<file path="config.mk">
export PLATFORM = asap7
export DESIGN_NAME = keypad_scanner
export DESIGN_NICKNAME = d
export VERILOG_FILES = /design/src/rtl/wormy_pkg.sv /design/src/rtl/key_priority_enc.sv /design/src/rtl/keypad_scanner.sv
export SDC_FILE = /design/constraint.sdc
export NUM_CORES = 1
export LEC_CHECK = 0
export BUFFER_PORTS_ARGS = -buffer_cell BUFx2_ASAP7_75t_R
export CORE_ASPECT_RATIO = 1.5
export CORE_MARGIN = 1
export CORE_UTILIZATION = 50
export CORNER = BC
export DETAILED_ROUTE_END_ITERATION = 12
export PLACE_DENSITY = 0.7
export SYNTH_ARGS = -nofsm -noshare
export SYNTH_HDL_FRONTEND = slang
export SYNTH_HIERARCHICAL = 1
export SYNTH_MINIMUM_KEEP_SIZE = 0
export SYNTH_SLANG_ARGS = --single-unit
</file>
<file path="constraint.sdc">
# times in ps, capacitances in fF
create_clock -name clk -period 260 [get_ports clk]
set_input_delay 26 -clock clk [delete_from_list [all_inputs] [get_ports clk]]
set_output_delay 26 -clock clk [all_outputs]
set_load 0.5 [all_outputs]
</file>
<file path="src/rtl/wormy_pkg.sv">
// Shared constants and types for the keypad scanner and its helpers.
package wormy_pkg;

    localparam int NUM_COLS = 4;
    localparam int NUM_ROWS = 4;
    localparam int NUM_KEYS = NUM_COLS * NUM_ROWS;

    typedef logic [3:0]  key_code_t;
    typedef logic [15:0] key_mask_t;

    // One-hot column strobe for a column index.
    function automatic logic [NUM_COLS-1:0] col_onehot(input logic [1:0] col);
        logic [NUM_COLS-1:0] strobe;
        case (col)
            2'd0:    strobe = 4'b0001;
            2'd1:    strobe = 4'b0010;
            2'd2:    strobe = 4'b0100;
            2'd3:    strobe = 4'b1000;
            default: strobe = 4'b0001;
        endcase
        return strobe;
    endfunction

endpackage

</file>
<file path="src/rtl/key_priority_enc.sv">
// Combinational 16->4 lowest-set-bit encoder with a valid flag.
module key_priority_enc
    import wormy_pkg::*;
(
    input  key_mask_t mask,
    output key_code_t code,
    output logic      valid
);

    // Scan from the top so the lowest set bit is the last one written.
    always_comb begin
        code  = 4'd0;
        valid = 1'b0;
        for (int i = NUM_KEYS - 1; i >= 0; i--) begin
            code  = mask[i] ? key_code_t'(i) : code;
            valid = valid | mask[i];
        end
    end

endmodule

</file>
<file path="src/rtl/keypad_scanner.sv">
// 4x4 key matrix scanner: column strobing, row sampling, frame debounce,
// and a one-cycle new-key event carrying the lowest newly pressed key code.
module keypad_scanner
    import wormy_pkg::*;
#(
    parameter int SETTLE_CYCLES  = 4,
    parameter int DEBOUNCE_SCANS = 3
) (
    input  logic        clk,
    input  logic        rst,
    input  logic [3:0]  rows,
    output logic [3:0]  cols_out,
    output logic [15:0] keys_down,
    output logic        key_pushed,
    output logic [3:0]  key_code
);

    localparam int SW = $clog2(SETTLE_CYCLES);
    localparam int MW = (DEBOUNCE_SCANS > 1) ? $clog2(DEBOUNCE_SCANS) : 1;
    localparam logic [SW-1:0] SETTLE_LAST = SW'(SETTLE_CYCLES - 1);
    localparam logic [MW-1:0] MATCH_LAST  = MW'(DEBOUNCE_SCANS - 1);

    logic [3:0]    sync1_r;
    logic [3:0]    sync2_r;
    logic [SW-1:0] settle_r;
    logic [1:0]    col_r;
    logic [3:0]    cols_r;
    logic [11:0]   raw_r;
    key_mask_t     prev_r;
    logic [MW-1:0] match_r;
    key_mask_t     keys_down_r;
    logic          key_pushed_r;
    key_code_t     key_code_r;

    logic          sample_s;
    logic          frame_end_s;
    key_mask_t     frame_s;
    logic [MW-1:0] match_next_s;
    logic          commit_s;
    key_mask_t     new_s;
    key_code_t     new_code_s;
    logic          new_valid_s;

    // The column-3 rows come straight from the synchronizer, so only
    // columns 0..2 need raw storage to assemble the completed frame.
    always_comb begin
        sample_s     = (settle_r == SETTLE_LAST);
        frame_end_s  = sample_s && (col_r == 2'd3);
        frame_s      = {sync2_r, raw_r};
        new_s        = frame_s & ~keys_down_r;
        match_next_s = {MW{1'b0}};
        if (frame_s == prev_r) begin
            if (match_r == MATCH_LAST) begin
                match_next_s = match_r;
            end else begin
                match_next_s = match_r + MW'(1);
            end
        end else begin
            match_next_s = {MW{1'b0}};
        end
        if (frame_end_s && (match_next_s == MATCH_LAST) && (frame_s != keys_down_r)) begin
            commit_s = 1'b1;
        end else begin
            commit_s = 1'b0;
        end
    end

    key_priority_enc u_new_enc (
        .mask  (new_s),
        .code  (new_code_s),
        .valid (new_valid_s)
    );

    // Synchronizer, column sequencer, frame debounce and committed outputs.
    always_ff @(posedge clk) begin
        if (rst) begin
            sync1_r      <= 4'd0;
            sync2_r      <= 4'd0;
            settle_r     <= {SW{1'b0}};
            col_r        <= 2'd0;
            cols_r       <= 4'b0001;
            raw_r        <= 12'd0;
            prev_r       <= 16'd0;
            match_r      <= {MW{1'b0}};
            keys_down_r  <= 16'd0;
            key_pushed_r <= 1'b0;
            key_code_r   <= 4'd0;
        end else begin
            sync1_r      <= rows;
            sync2_r      <= sync1_r;
            key_pushed_r <= 1'b0;
            if (sample_s) begin
                settle_r <= {SW{1'b0}};
                col_r    <= col_r + 2'd1;
                cols_r   <= col_onehot(col_r + 2'd1);
                case (col_r)
                    2'd0:    raw_r[3:0]  <= sync2_r;
                    2'd1:    raw_r[7:4]  <= sync2_r;
                    2'd2:    raw_r[11:8] <= sync2_r;
                    default: raw_r       <= raw_r;
                endcase
            end else begin
                settle_r <= settle_r + SW'(1);
            end
            if (frame_end_s) begin
                match_r <= match_next_s;
                prev_r  <= frame_s;
            end
            if (commit_s) begin
                keys_down_r <= frame_s;
                if (new_valid_s) begin
                    key_pushed_r <= 1'b1;
                    key_code_r   <= new_code_s;
                end
            end
        end
    end

    assign cols_out   = cols_r;
    assign keys_down  = keys_down_r;
    assign key_pushed = key_pushed_r;
    assign key_code   = key_code_r;

endmodule
</file>
# == Yosys cells after proc, flatten, opt, wreduce, memory -nomap -nowiden ==
# Cells that the tools add are included.
# totals
regBits,67
inputBits,6
output_inout_bits,25
elab_cells,77
# op_classes
n_addsub,3
eq_ne,11
muxes,21
bitwise,18
n_reduce_logical,11
# ops
op,n
4-bit 2-to-1 mux,16
16-bit bitwise AND,1
16-bit equality test,1
16-bit != test,1
16-bit inverter,1
4-bit case mux with 4 select lines,1
1-bit bitwise OR,15
"2-bit equality test, second input constant",7
2-bit AND reduction,4
"2-bit by 1-bit adder with 2-bit output, second input constant",3
"2-bit by 1-bit equality test with 1-bit output, second input constant",2
2-bit zero test,2
2-bit 2-to-1 mux,2
2-bit OR reduction,2
1-bit logical AND,3
1-bit 2-to-1 mux,2
1-bit inverter,1

# == Logic depth before layout (Yosys ltp) ==
# depth
ltp_word,18
ltp_mapped,11
mapped_depth_nobuf,11

# == Cells and area by module ==
# The synthesis kept the hierarchy.
# by_module_without_submodules
mod,n_inst,cells_each,area_each_um2,seq_area_each_um2
keypad_scanner,1,357,48.216,19.537
key_priority_enc,1,36,3.076,0.000

# == Worst setup path after synthesis ==
# No wires, ideal clock.
# synth_path
path_kind,reg2reg
from,register sync2_r[3]
to,register key_code_r[0] (netlist: key_code[0])
arrival_ps,236.6
required_ps,247.5
path_slack_ps,10.9
stages_incl_launch_ff,10
path_buffers,1
cell_sequence,DFFHQNx1 > INVx1 > AND2x2 > OR4x1 > OR5x1 > OR3x2 > INVx1 > OR5x1 > BUFx2 > AOI211x1
# synth_via
elab_chain_cells,17
elab_cells_between_ends,40
# synth_lines
element,line,source
from (decl),keypad_scanner.sv:24,logic [3:0] sync2_r;
from (signal assigned),keypad_scanner.sv:90,sync2_r <= sync1_r;
16-bit bitwise AND,keypad_scanner.sv:50,new_s = frame_s & ~keys_down_r;
named net new_s[15],keypad_scanner.sv:40,key_mask_t new_s;
1-bit bitwise OR (15 in series),key_priority_enc.sv:16,valid = valid | mask[i];
named net new_valid_s,keypad_scanner.sv:42,logic new_valid_s;
2-bit AND reduction (no source line),n/a,
to (signal assigned),keypad_scanner.sv:113,key_code_r <= new_code_s;
to (decl),keypad_scanner.sv:33,key_code_t key_code_r;
# The timed path passes the listed nets, and every way through them passes these cells.
# A chain may end at the register's enable or synchronous reset.

# == Worst setup path in the final report ==
# layout_path
from,register raw_r[8]
to,register key_code_r[3] (netlist: key_code[3])
# layout_via
elab_chain_cells,11
elab_cells_between_ends,27
# layout_lines
element,line,source
from (decl),keypad_scanner.sv:28,logic [11:0] raw_r;
from (signal assigned),keypad_scanner.sv:99,2'd2: raw_r[11:8] <= sync2_r;
from (signal assigned),keypad_scanner.sv:100,default: raw_r <= raw_r;
16-bit bitwise AND,keypad_scanner.sv:50,
1-bit bitwise OR (9 in series),key_priority_enc.sv:16,
2-bit AND reduction (no source line),n/a,
# Parallel ways exist; a longest one is shown, timed or not.

==> results.py <==
metrics = {
    "run_status": {
        "status": "complete, no violations",
    },
    "setup_path": {
        "critPathTopFamily": "simple AND/OR/NAND/NOR gates",
        "cp-start-kind": "flop",
        "crit_fanout": 16,
        "critPathKind": "flop to flop",
        "worstPathBufferInverterCount": 0,
        "cp_data_required_time_ps": 294,
        "path_depth": 6,
        "crit_chain": "XOR2x2 -> OR4x1 -> OR5x1 -> OR2x6 -> OR5x1 -> AOI211x1",
        "cp-startpoint": "raw_r[8]$_SDFFE_PP0P_",
        "reg2reg_slack_ps": 14,
        "r2r_start": "raw_r[8]$_SDFFE_PP0P_",
        "cp_slowest_stage_delay_ps": 54,
        "cp_data_arrival_time_ps": 280,
        "cp-end-kind": "flop",
        "slowest_stage": "DFFHQNx1",
        "cpMostUsedCell": "OR5x1",
        "reg2reg_depth": 6,
    },
    "synthesis": {
        "yosysMostFrequentCell": "DFFHQNx1",
        "yosys-top-cells-count": "DFFHQNx1 (67), INVx1 (62), OA211x2 (45), NAND2x1 (25), AND2x2 (22)",
        "synth-seq-cells": 67,
        "syn_area_sq_um": 51.3,
        "seq_area_frac_synth": 0.381,
        "yosys.area.top_type_share": 0.381,
        "synth_simple_gate_area_frac": 0.241,
        "synth_comb_area_leader": "simple AND/OR/NAND/NOR gates",
        "async_reset_ff_frac": 0,
        "synth-compound-area-share": 0.235,
        "synthesis.nets": 399,
        "synthTopCellsByArea": "DFFHQNx1 (38%), OA211x2 (10%), XOR2x2 (5.3%)",
        "synth_ff_type": "DFFHQNx1",
        "synth_top_cell_by_area": "DFFHQNx1",
        "netlist_instances": 393,
        "ys_warn_count": 33,
        "synthXorXnorAreaFrac": 0.0563,
        "yosysUniqueCellTypes": 28,
        "synth_area_per_cell_sq_um": 0.131,
        "synth_fa_ha_area_frac": 0,
    },
    "global_route": {
        "grt_max_degree": 43,
        "grt-ovfl-total": 0,
        "grt_first_pass_wirelength_um": 1750,
        "grt_pass1_vias": 3377,
        "groute.usage.overall": 0.0935,
    },
    "cts": {
        "path_clk_slew_ps": 18,
        "clock_sinks": 67,
        "insertion_delay_ps": 47,
        "cts_buffers": 9,
        "cts_buffer_depth": 2,
        "post_cts_resized": 0,
        "cts_max_level": 3,
        "cts_tree": "built",
        "cts_root_buffer": "BUFx4",
    },
    "sta": {
        "rsz0062_at_grt": "no",
        "setup_viol": 0,
        "min_period_ps": 246,
        "setup_slack_ps": 13.7,
        "finClkSkew_ps": 3.22,
        "drv_slew": 0,
        "fin_crit_sh": 0.947,
        "timing.hold.ws_ps": 1.65,
        "setup_tns_ps": 0,
        "slew_headroom": 0.757,
        "fmax_mhz": 4060,
        "hold_violations": 0,
        "tightestPinTransition_ps": 77.8,
    },
    "route": {
        "vias": 3859,
        "vias_per_cell": 7.24,
        "drt_iter0_drc": 185,
        "drc": 0,
        "drtPass1Iterations": 4,
        "drt.antenna.violating_nets": 0,
        "routed_wl_um": 1120,
        "post_drt_wl_per_cell_um": 2.10,
    },
    "power_and_ir_drop": {
        "ir_worst_vdd_v": 0.00517,
        "p_leak_nw": 41.3,
        "design_power_total_uw": 831,
        "power.density_mw_per_mm2": 14200,
    },
    "placed_design": {
        "place_area_sq_um": 56.1,
        "post-place-ws_ps": 21.1,
        "place_congestion": 0.574,
        "place_inst": 510,
        "numPortBuffers": 30,
        "hpwl_um": 831,
    },
    "final_layout": {
        "diodes": 0,
        "nets": 444,
        "syn2layout_area_growth_pct": 14.2,
        "finalNonFillerCells": 533,
        "final_cell_area_sq_um": 58.6,
        "drive_gt1_frac": 0.386,
        "final_util": 0.587,
    },
    "floorplanning": {
        "dieArea_sq_um": 148,
        "fp-row-count": 45,
        "coreArea_sq_um": 99.7,
        "die_x_um": 10.3,
        "fp.dieH_um": 14.4,
        "initial_core_util": 0.514,
        "io_pins": 31,
    },
    "hold_path": {
        "worstHoldStart": "rows[0]",
        "hp-class": "input pin to flop",
        "hold_path_depth": 3,
    },
    "job": {
        "drv_cap": 0,
    },
}
==> power by group <==
group	internal [mW]	switching [mW]	total (mW)
clock network	0.174	0.155	0.329
logic	0.0490	0.0538	0.103
registers	0.394	0.00549	0.399
total	0.617	0.214	0.831
==> cell families (layout without fill, tap and decap cells) <==
kind of cell / after synthesis / count (layout)
buf+inv: 84 / 134
xor+xnor: 18 / 18
compound gates: 95 / 95
simple gates: 129 / 129
flops: 67 / 67
==> cell type report <==
cell class	instances	area [sq um]
fill	531	41.1
tap	90	2.62
clock inverter	4	0.350
multi-input combinational	242	27.3
inverter	62	2.71
clock buffer	12	1.66
timing repair buffer	56	4.42
sequential	67	19.5
==> cells in the final DEF (no fill, tap or decap), types with 2 or more instances in the layout <==
master and instances:
BUFx3 18, AOI221x1 2, OR5x1 20, OA21x2 7, OA211x2 45, OR2x2 2
XOR2x2 17, INVx5 2, AO22x1 14, NOR2x1 17, OR4x1 16, AND4x2 3
AOI211x1 5, INVx1 62, BUFx4 9, AND2x2 22, INVx3 2, AOI22x1 16
NAND2x1 25, OR3x1 9, AND3x1 8, DFFHQNx1 67, AND4x1 5, BUFx2 38
AO21x1 4
==> flip-flops by register name, indices dropped and copies added (netlist names) <==
signal / flops
prev_r: 16
keys_down: 16
sync1_r: 4
key_code: 4
cols_out: 4
match_r: 2
settle_r: 2
col_r: 2
key_pushed: 1
sync2_r: 4
raw_r: 12
==> repair_timing <==
item,in CTS,in global routing
endpoints found under the hold margin,4,3
endpoints found under the setup margin,0,0
setup buffers,0,0
hold buffers,4,3
==> worst reg2reg max path, stage delays in order (launching register included) <==
cell and delay [ps]:
DFFHQNx1 54, XOR2x2 26, OR4x1 26, OR5x1 33, OR2x6 27, OR5x1 53
AOI211x1 15
==> routing by layer <==
metal | global-route usage | wire (um)
M5 | 0.0224 | 21
M3 | 0.199 | 602
M6 | 0 | 0
M4 | 0.0286 | 98
M2 | 0.202 | 396
M7 | 0 | 0
==> final timing paths <==
kind                                            endpoint
worst min register to register     sync2_r[0]$_SDFF_PP0_
worst min-delay path               sync1_r[0]$_SDFF_PP0_
worst max-delay path            key_code[3]$_SDFFE_PP0P_
worst max register to register  key_code[3]$_SDFFE_PP0P_
No activity file was read; power rests on OpenSTA's default activity.
